### config.mk
export PLATFORM = ihp-sg13g2
export DESIGN_NAME = affine_sequencer_flat
export DESIGN_NICKNAME = d
export VERILOG_FILES = /design/src/rtl/affine_sequencer_if.sv /design/src/rtl/affine_sequencer.sv /design/src/flat_wrapper.sv
export SDC_FILE = /design/constraint.sdc
export NUM_CORES = 1
export LEC_CHECK = 0
export BUFFER_PORTS_ARGS = -buffer_cell sg13g2_buf_1
export CELL_PAD_IN_SITES_DETAIL_PLACEMENT = 0
export CELL_PAD_IN_SITES_GLOBAL_PLACEMENT = 1
export CORE_MARGIN = 20
export CORE_UTILIZATION = 46
export CTS_BUF_LIST = sg13g2_buf_8
export CTS_CLUSTER_DIAMETER = 60
export DETAILED_ROUTE_END_ITERATION = 12
export PLACE_DENSITY_LB_ADDON = 0.15
export RECOVER_POWER = 50
export SKIP_CTS_REPAIR_TIMING = 1
export SLEW_MARGIN = 20
export SYNTH_ARGS = -nofsm -noshare
export SYNTH_HDL_FRONTEND = slang
export SYNTH_SLANG_ARGS = --single-unit
### constraint.sdc
create_clock -name clk -period 4.1 [get_ports clk]
set_clock_uncertainty 0.2 [all_clocks]
set_input_delay 0.205 -clock clk [delete_from_list [all_inputs] [get_ports clk]]
set_output_delay 0.205 -clock clk [all_outputs]
set_load 0.01 [all_outputs]
### src/rtl/affine_sequencer_if.sv
// Interface: affine_sequencer_if
// Groups the operator-facing signals of the affine sequencer.
//   sw_data      signed operand from the switches
//   sw_strobe    switch strobe, asynchronous to the block clock
//   led          signed result display
//   ready        sequencer is waiting for an operand
//   busy         sequencer is computing
//   result_valid led shows x2 or y2
//   state_dbg    encoded FSM state, for observation only
//   ovf          (AFFINE_SAT_EN builds only) a displayed result was clipped
// Modports: master drives the switches, slave is the sequencer.
interface affine_sequencer_if #(
    parameter int N = 8
);
    logic signed [N-1:0] sw_data;
    logic                sw_strobe;
    logic signed [N-1:0] led;
    logic                ready;
    logic                busy;
    logic                result_valid;
    logic [2:0]          state_dbg;
`ifdef AFFINE_SAT_EN
    logic                ovf;

    modport master (
        output sw_data, sw_strobe,
        input  led, ready, busy, result_valid, state_dbg, ovf
    );
    modport slave (
        input  sw_data, sw_strobe,
        output led, ready, busy, result_valid, state_dbg, ovf
    );
`else
    modport master (
        output sw_data, sw_strobe,
        input  led, ready, busy, result_valid, state_dbg
    );
    modport slave (
        input  sw_data, sw_strobe,
        output led, ready, busy, result_valid, state_dbg
    );
`endif
endinterface

### src/rtl/affine_sequencer.sv
// Module: affine_sequencer
// Controller for the picoMIPS affine-transform datapath. Captures x1 then y1
// from the switches and computes
//   x2 = B1 + A11*x1 + A12*y1,  y2 = B2 + A21*x1 + A22*y1
// with one time-shared signed multiplier (four product cycles), then shows
// x2 and afterwards y2 on the LEDs.
// Ports:
//   clk    system clock, rising edge
//   reset  asynchronous, active-high reset
//   bus    affine_sequencer_if.slave (switches in, led/status out)
// Handshake: the strobe is a level handshake. A waiting state (ready=1) takes
// the operand when the synchronised strobe is 1 and then waits for it to
// return to 0 before asking for the next operand. The result states
// (result_valid=1) advance from x2 to y2 on strobe=1 and back to operand
// capture on strobe=0. sw_data must be stable >=3 clk before the strobe rises.
// Build option: define AFFINE_SAT_EN to saturate displayed results and add
// the ovf flag; otherwise results wrap to N bits.
module affine_sequencer #(
    parameter int N    = 8,
    parameter int FRAC = 7,
    parameter int A11  = 96,
    parameter int A12  = 64,
    parameter int A21  = -64,
    parameter int A22  = 96,
    parameter int B1   = 5,
    parameter int B2   = 12
) (
    input  logic               clk,
    input  logic               reset,
    affine_sequencer_if.slave  bus
);
    typedef enum logic [2:0] {
        S_GET_X   = 3'd0,
        S_REL_X   = 3'd1,
        S_GET_Y   = 3'd2,
        S_REL_Y   = 3'd3,
        S_COMPUTE = 3'd4,
        S_SHOW_X  = 3'd5,
        S_SHOW_Y  = 3'd6
    } state_t;

    localparam logic signed [N-1:0] C11 = N'(A11);
    localparam logic signed [N-1:0] C12 = N'(A12);
    localparam logic signed [N-1:0] C21 = N'(A21);
    localparam logic signed [N-1:0] C22 = N'(A22);
    localparam logic signed [N+2:0] OFS_X = (N+3)'(B1);
    localparam logic signed [N+2:0] OFS_Y = (N+3)'(B2);
    localparam logic signed [N+2:0] ACC_MAX = (N+3)'((2 ** (N-1)) - 1);
    localparam logic signed [N+2:0] ACC_MIN = (N+3)'(-(2 ** (N-1)));

    state_t              state, state_next;
    logic                sync0, sync1, s;
    logic signed [N-1:0] x1, y1, led_q;
    logic signed [N+2:0] acc_x, acc_y;
    logic [1:0]          step;
    logic signed [N-1:0] coef, operand;
    logic signed [2*N-1:0] product, shifted;
    logic signed [N+2:0] term;

    // Accumulator to display width.
    function automatic logic signed [N-1:0] fmt(input logic signed [N+2:0] a);
`ifdef AFFINE_SAT_EN
        if (a > ACC_MAX)      return N'(ACC_MAX);
        else if (a < ACC_MIN) return N'(ACC_MIN);
        else                  return N'(a);
`else
        return N'(a);
`endif
    endfunction

`ifdef AFFINE_SAT_EN
    logic ovf_q;
    function automatic logic clips(input logic signed [N+2:0] a);
        return (a > ACC_MAX) || (a < ACC_MIN);
    endfunction
    assign bus.ovf = ovf_q;
`endif

    // Two-flop synchroniser for the asynchronous strobe.
    always_ff @(posedge clk or posedge reset) begin
        if (reset) begin
            sync0 <= 1'b0;
            sync1 <= 1'b0;
        end else begin
            sync0 <= bus.sw_strobe;
            sync1 <= sync0;
        end
    end
    assign s = sync1;

    // FSM: state register
    always_ff @(posedge clk or posedge reset) begin
        if (reset) state <= S_GET_X;
        else       state <= state_next;
    end

    // FSM: next state
    always_comb begin
        state_next = state;
        case (state)
            S_GET_X:   if (s)             state_next = S_REL_X;
            S_REL_X:   if (!s)            state_next = S_GET_Y;
            S_GET_Y:   if (s)             state_next = S_REL_Y;
            S_REL_Y:   if (!s)            state_next = S_COMPUTE;
            S_COMPUTE: if (step == 2'd3)  state_next = S_SHOW_X;
            S_SHOW_X:  if (s)             state_next = S_SHOW_Y;
            S_SHOW_Y:  if (!s)            state_next = S_GET_X;
            default:                      state_next = S_GET_X;
        endcase
    end

    // FSM: outputs
    always_comb begin
        bus.ready        = (state == S_GET_X) || (state == S_GET_Y);
        bus.busy         = (state == S_COMPUTE);
        bus.result_valid = (state == S_SHOW_X) || (state == S_SHOW_Y);
    end
    assign bus.state_dbg = state;
    assign bus.led       = led_q;

    // Shared multiplier: steps 0/2 use x1, steps 1/3 use y1.
    always_comb begin
        case (step)
            2'd0:    begin coef = C11; operand = x1; end
            2'd1:    begin coef = C12; operand = y1; end
            2'd2:    begin coef = C21; operand = x1; end
            default: begin coef = C22; operand = y1; end
        endcase
    end
    assign product = coef * operand;
    // Arithmetic shift floors toward minus infinity.
    assign shifted = product >>> FRAC;
    assign term    = (N+3)'(shifted);

    always_ff @(posedge clk or posedge reset) begin
        if (reset) begin
            x1    <= '0;
            y1    <= '0;
            acc_x <= '0;
            acc_y <= '0;
            step  <= '0;
            led_q <= '0;
`ifdef AFFINE_SAT_EN
            ovf_q <= 1'b0;
`endif
        end else begin
            case (state)
                S_GET_X: if (s) x1 <= bus.sw_data;
                S_GET_Y: if (s) y1 <= bus.sw_data;
                S_REL_Y: if (!s) begin
                    acc_x <= OFS_X;
                    acc_y <= OFS_Y;
                    step  <= 2'd0;
`ifdef AFFINE_SAT_EN
                    ovf_q <= 1'b0;
`endif
                end
                S_COMPUTE: begin
                    step <= step + 2'd1;
                    if (step[1]) acc_y <= acc_y + term;
                    else         acc_x <= acc_x + term;
                    // acc_x is final once steps 0 and 1 are done.
                    if (step == 2'd3) begin
                        led_q <= fmt(acc_x);
`ifdef AFFINE_SAT_EN
                        if (clips(acc_x)) ovf_q <= 1'b1;
`endif
                    end
                end
                S_SHOW_X: if (s) begin
                    led_q <= fmt(acc_y);
`ifdef AFFINE_SAT_EN
                    if (clips(acc_y)) ovf_q <= 1'b1;
`endif
                end
                default: ;
            endcase
        end
    end
endmodule

### src/flat_wrapper.sv
// flat-port wrapper written by rule: the top's interface ports become plain ports
module affine_sequencer_flat 
#(
    parameter int N    = 8,
    parameter int FRAC = 7,
    parameter int A11  = 96,
    parameter int A12  = 64,
    parameter int A21  = -64,
    parameter int A22  = 96,
    parameter int B1   = 5,
    parameter int B2   = 12
)
  (clk, reset, bus_sw_data, bus_sw_strobe, bus_led, bus_ready, bus_busy, bus_result_valid, bus_state_dbg);
  affine_sequencer_if #(.N(N)) bus_i ();
  input  logic clk;
  input  logic reset;
  input wire logic [$bits(bus_i.sw_data)-1:0] bus_sw_data;
  input wire logic [$bits(bus_i.sw_strobe)-1:0] bus_sw_strobe;
  output wire logic [$bits(bus_i.led)-1:0] bus_led;
  output wire logic [$bits(bus_i.ready)-1:0] bus_ready;
  output wire logic [$bits(bus_i.busy)-1:0] bus_busy;
  output wire logic [$bits(bus_i.result_valid)-1:0] bus_result_valid;
  output wire logic [$bits(bus_i.state_dbg)-1:0] bus_state_dbg;
  assign bus_i.sw_data = bus_sw_data;
  assign bus_i.sw_strobe = bus_sw_strobe;
  assign bus_led = bus_i.led;
  assign bus_ready = bus_i.ready;
  assign bus_busy = bus_i.busy;
  assign bus_result_valid = bus_i.result_valid;
  assign bus_state_dbg = bus_i.state_dbg;
  affine_sequencer #(.N(N), .FRAC(FRAC), .A11(A11), .A12(A12), .A21(A21), .A22(A22), .B1(B1), .B2(B2)) u_core (.clk(clk), .reset(reset), .bus(bus_i));
endmodule
==> impl_metrics.env, run 1 <==
export IMPL_remaining_drc_errors=0
export IMPL_die_area_mm2=0.0303
export IMPL_hp_start="bus_sw_data[2]"
export IMPL_required_ps=3950
export IMPL_syn_inst=619
export IMPL_end_kind="flip-flop"
export IMPL_clk_latency_ps=170
export IMPL_grt_use_total=0.0722
export IMPL_path_buf_inv=3
export IMPL_synthMuxAreaShare=0.0861
export IMPL_nWellTaps=0
export IMPL_cts_buffers=9
export IMPL_ys_flop_type="dfrbpq_1"
export IMPL_synth_largest_area_cell="dfrbpq_1"
export IMPL_synth_cell_types=37
export IMPL_clk_path_buf_depth=2
export IMPL_tritoncts="done"
export IMPL_r2r_end="u_core.acc_y[7]"
export IMPL_worstRegToRegCells=17
export IMPL_synthXorXnorAreaFrac=0.0808
export IMPL_slew_viol_final=0
export IMPL_fin_crit_sh=0.874
export IMPL_vias=4334
export IMPL_grt_max_degree=9
export IMPL_grt_pass1_vias=4187
export IMPL_cts_clk_slew_worst_paths_ps=30
export IMPL_min_to="u_core.x1[2]"
export IMPL_fin_nets=662
export IMPL_max_cap_violations=0
export IMPL_cts_sinks=47
export IMPL_n_antenna_cell=0
export IMPL_crit_chain="buf_1, buf_1, nor2b_1, a221oi_1, nor2_1, nand4_1, mux2_1, a221oi_1, nor3_2, o21ai_1, buf_1, a21oi_1, or4_1, mux2_1, nand3_1, nand2_1, mux2_1"
export IMPL_synth_warnings=1
export IMPL_start_util=0.482
export IMPL_ys_ff_latch=47
export IMPL_seq_area_mm2=0.00230
export IMPL_viasPerCell=6.67
export IMPL_min_path_cells=3
export IMPL_syn2layout_area_growth_pct=2.24
export IMPL_min_path_type="in -> reg"
export IMPL_r2r_start="u_core.step[0]"
export IMPL_die_w_um=174
export IMPL_fanout_violations=0
export IMPL_crit_type="reg -> reg"
export IMPL_rrSetupSlack_ps=520
export IMPL_place_gp_congestion=0.493
export IMPL_totalNegativeSetupSlack_ps=0
export IMPL_setup_viol=0
export IMPL_drt_metal2_wl_mm=8.17
export IMPL_antenna_left=0
export IMPL_start_kind="flip-flop"
export IMPL_overflow=0
export IMPL_synth_common_cells="o21ai_1 (62), nor2_1 (56), a21oi_1 (53), nand2_1 (51), dfrbpq_1 (47)"
export IMPL_io_buffers=24
export IMPL_grt_setup_unrepaired="no"
export IMPL_multi_input_area_mm2=0.00524
export IMPL_drive_gt1_frac=0.0369
export IMPL_totalWireLength_mm=16.3
export IMPL_wl_metal3_mm=7.61
export IMPL_fin_crit_ps=3580
export IMPL_relSlewSlack=0.798
export IMPL_core_mm2=0.0171
export IMPL_crit_path_max_fanout=8
export IMPL_yosysMostFrequentCell="o21ai_1"
export IMPL_synth_top_cell_area_share=0.279
export IMPL_synth_comb_area_leader="simple AND/OR/NAND/NOR gates"
export IMPL_crit_arrival_ps=3440
export IMPL_synth_area_mm2=0.00826
export IMPL_die_h_um=174
export IMPL_drt_iter0_markers=199
export IMPL_grt_pass1_wl_mm=26.0
export IMPL_drt_first_pass_iters=4
export IMPL_synth_simple_gate_area_share=0.277
export IMPL_routedWlPerCell_um=25.1
export IMPL_avgSynthCellArea_um2=13.4
export IMPL_rows=34
export IMPL_htreeDepth=3
export IMPL_finalHoldViolCount=0
export IMPL_wl_metal4_um=538
export IMPL_yosysSeqAreaShare=0.279
export IMPL_synth_compound_area_frac=0.190
export IMPL_status="complete, no violations"
export IMPL_clock_root_buffer="buf_8"
export IMPL_detailed_place_hpwl_mm=13.2
export IMPL_cpPeakStageDelay_ps=410
export IMPL_tightest_slew_ps=506
export IMPL_ioPinCount=25
export IMPL_antenna_found_initial=0
export IMPL_max_freq_mhz=279
export IMPL_crit_family="simple AND/OR/NAND/NOR gates"
export IMPL_cpMaxStageDelayCell="a221oi_1"
export IMPL_fillers=1051
export IMPL_syn_num_nets=630
export IMPL_synth_area_leaders="dfrbpq_1 (28%), mux2_1 (8.1%), o21ai_1 (6.8%), xnor2_1 (6.3%), a21oi_1 (5.8%)"
==> kinds of logic (layout without fill, tap and decap cells) <==
| logic type | Yosys count | count (layout) |
|---|---|---|
| mux | 39 | 39 |
| simple gates | 253 | 253 |
| xor+xnor | 46 | 46 |
| compound gates | 157 | 157 |
| buf+inv | 77 | 108 |
| flops | 47 | 47 |
==> worst register-to-register path, delay by kind of cell (launching register included) <==
kind,cells,stage delay [ps]
multiplexers,3,410
AO/OA/AOI/OAI,4,970
AND/OR/NAND/NOR,7,1200
flip-flops,1,220
buffers and inverters,3,480
==> cell type report <==
type	instances	share of cell area
clock inverters	1	0.000644
repair buffers	71	0.0631
inverters	27	0.0180
flip-flops and latches	47	0.272
multi-input cells	495	0.621
clock buffers	9	0.0251
==> through the flow <==
| stage | cells | utilization | hold WS (ps) | worst slack (ps) | area, um2 |
|---|---|---|---|---|---|
| after global placement | 638 | 0.478 | -14.7 | 659 | 8200 |
| after detailed placement | 638 | 0.478 | -12.3 | 569 | 8200 |
| final | 650 | 0.493 | 0.184 | 516 | 8450 |
| after CTS | 648 | 0.491 | -102 | 549 | 8420 |
| after global routing | 650 | 0.493 | 5.92 | 239 | 8450 |
| after floorplan | 619 | - | -16.4 | 1310 | 8260 |
==> cells in the final DEF (no fill, tap or decap) <==
cell type / instances
and2_1: 15
nand2b_1: 20
a21o_1: 10
nor2_2: 2
nor2b_1: 12
xnor2_1: 36
or4_1: 5
or3_1: 8
buf_1: 69
mux2_2: 2
a221oi_1: 14
a21oi_2: 1
nor2_1: 56
nor3_1: 13
nor3_2: 2
inv_2: 3
or2_1: 10
nand3b_1: 6
nor2b_2: 1
nor4_1: 6
mux2_1: 37
and4_1: 5
nor4_2: 1
and3_1: 5
dlygate4sd3_1: 2
xor2_1: 10
buf_8: 9
nand2_2: 3
o21ai_1: 62
nand4_1: 9
nand2_1: 51
dfrbpq_1: 47
nand3_1: 23
a21oi_1: 53
a22oi_1: 17
inv_1: 25
==> metal layers <==
metal,track usage,vias up,part of all wire
Metal5,0,-,0.0012
Metal4,0,2,0.033
Metal3,0.118,88,0.47
Metal2,0.177,1989,0.50
Metal1,-,2255,-
==> worst max path at each step <==
stage,from,slack (ps),end,cells past startpoint
after floorplan,u_core.x1[3],1310,u_core.acc_y[7],18
after global placement,u_core.step[0],660,u_core.acc_y[7],17
after detailed placement,u_core.step[1],570,u_core.acc_y[7],18
after CTS,u_core.x1[3],550,u_core.acc_y[7],17
after global routing,u_core.step[1],240,u_core.acc_y[6],19
final,u_core.step[0],520,u_core.acc_y[7],17
==> state kept, by name, indices dropped and copies added, names as in the netlist <==
| register | flops |
|---|---|
| u_core.x1 | 8 |
| u_core.y1 | 8 |
| u_core.bus.state_dbg | 3 |
| u_core.sync0 | 1 |
| u_core.step | 2 |
| u_core.acc_x | 8 |
| u_core.bus.led | 8 |
| u_core.s | 1 |
| u_core.acc_y | 8 |
Power of run 1 is left out: the tool's default activity adds up to more than one toggle a clock period on the data nets, which glitch-free logic cannot reach.
==> run 2, diff against run 1 <==
==> constraint.sdc (replaced) <==
create_clock -name clk -period 4.1 [get_ports clk]
set_clock_uncertainty 0.2 [all_clocks]
set_input_delay 0.82 -clock clk [delete_from_list [all_inputs] [get_ports clk]]
set_output_delay 0.82 -clock clk [all_outputs]
set_load 0.01 [all_outputs]
==> run 2 against run 1 <==
  * The run now ends with hold timing unresolved
  * Routed wire length decreased by 1.3%
  * Fmax grew 0.74%
  * Non-clock buffer count fell by 2
  * Die area is the same
  * Register-to-register slack improved by 30 ps
  * Via count about the same
  * Sequential share of layout area increased by 0.11 points
  * Final cell count down 0.31%
  * First-iteration DRC count down 15%
  * Critical path type unchanged
  * Largest cell class unchanged
==> impl_metrics.env, run 2 (synthesis gave the netlist of run 1 again) <==
export IMPL_hp_start="u_core.sync0"
export IMPL_max_freq_mhz=281
export IMPL_finalHoldViolCount=1
export IMPL_slew_viol_final=0
export IMPL_antenna_found_initial=0
export IMPL_syn2layout_area_growth_pct=1.84
export IMPL_start_util=0.482
export IMPL_crit_path_start="u_core.step[1]"
export IMPL_fin_crit_ps=3560
export IMPL_tightest_slew_ps=482
export IMPL_min_path_cells=0
export IMPL_die_w_um=174
export IMPL_crit_arrival_ps=3410
export IMPL_fanout_violations=0
export IMPL_min_path_type="reg -> reg"
export IMPL_setup_viol=0
export IMPL_place_gp_congestion=0.495
export IMPL_required_ps=3950
export IMPL_fillers=1041
export IMPL_seq_area_mm2=0.00230
export IMPL_post_route_util=0.491
export IMPL_grt_setup_unrepaired="no"
export IMPL_timing_hold_ws_ps=-2.55
export IMPL_cts_sinks=47
export IMPL_die_h_um=174
export IMPL_routedWlPerCell_um=24.9
export IMPL_grt_use_total=0.0728
export IMPL_status="complete, but fails checks"
export IMPL_nWellTaps=0
export IMPL_totalWireLength_mm=16.1
export IMPL_remaining_drc_errors=0
export IMPL_grt_pass1_vias=4237
export IMPL_cts_clk_slew_worst_paths_ps=30
export IMPL_grt_pass1_wl_mm=26.1
export IMPL_overflow=0
export IMPL_end_kind="flip-flop"
export IMPL_antenna_left=0
export IMPL_crit_path_max_fanout=8
export IMPL_tritoncts="done"
export IMPL_crit_type="reg -> reg"
export IMPL_vias=4335
export IMPL_cts_buffers=9
export IMPL_final_common_cell="buf_1"
export IMPL_max_cap_violations=0
export IMPL_n_antenna_cell=0
export IMPL_die_area_mm2=0.0303
export IMPL_violations="hold timing"
export IMPL_clk_path_buf_depth=2
export IMPL_drt_first_pass_iters=4
export IMPL_viasPerCell=6.69
export IMPL_ioPinCount=25
export IMPL_drive_gt1_frac=0.0370
export IMPL_multi_input_area_mm2=0.00524
export IMPL_totalNegativeSetupSlack_ps=0
export IMPL_start_kind="flip-flop"
export IMPL_clock_root_buffer="buf_8"
export IMPL_htreeDepth=3
export IMPL_drt_iter0_markers=169
export IMPL_final_cell_mix="buf_1 (69), o21ai_1 (62), nor2_1 (56)"
export IMPL_core_mm2=0.0171
export IMPL_worstRegToRegCells=18
export IMPL_r2r_start="u_core.step[1]"
export IMPL_grt_max_degree=9
export IMPL_fin_crit_sh=0.868
export IMPL_clk_latency_ps=170
export IMPL_relSlewSlack=0.808
export IMPL_fin_nets=660
export IMPL_rows=34
export IMPL_detailed_place_hpwl_mm=13.0
export IMPL_io_buffers=24
## run 2: changes by cell type in the layout (fill, tap and decap cells not counted), sizes merged
cell,delta
dlygate4sd3,-2
## run 2: routing by layer
layer	wire, um	track usage	vias to the layer above
Metal4	490	0	5
Metal3	7470	0.120	102
Metal2	8120	0.177	1975
Metal1	-	-	2253
Metal5	51	0	-
## run 2: cell type report
| cell class | instances | area share |
|---|---|---|
| repair buffers | 69 | 0.0595 |
| clock inverters | 1 | 0.000647 |
| clock buffers | 9 | 0.0252 |
| inverters | 27 | 0.0181 |
| multi-input cells | 495 | 0.623 |
| flip-flops and latches | 47 | 0.274 |
## run 2: final timing paths
check | slack, ps | end
worst min-delay path | -3 | u_core.s
max in group asynchronous | 2120 | u_core.y1[2]
worst max register to register | 540 | u_core.acc_y[7]
worst min register to register | -3 | u_core.s
min in group asynchronous | 790 | u_core.sync0
worst max-delay path | 540 | u_core.acc_y[7]
## run 2: worst max-delay path, stage by stage (launching register included)
cell      delay [ps]
dfrbpq_1         250
buf_1            200
buf_1            200
mux2_2           240
xnor2_1          110
a21oi_2          150
buf_1            200
nand4_1          140
mux2_1           140
a221oi_1         370
nor3_2           130
o21ai_1          190
buf_1            190
a21oi_1           90
or4_1            250
mux2_1           160
nand3_1           80
nand2_1           60
mux2_1           100
## run 2: stage by stage
step,setup WS [ps],instances,cell area [um2],hold slack (ps)
floorplan,1310,619,8260,-16.4
global placement,654,638,8200,-14.0
detailed placement,591,638,8200,-15.8
CTS,579,648,8420,-1.97
global route,219,648,8420,6.09
finish,543,648,8420,-2.55
Power of run 2 is left out for the same reason.
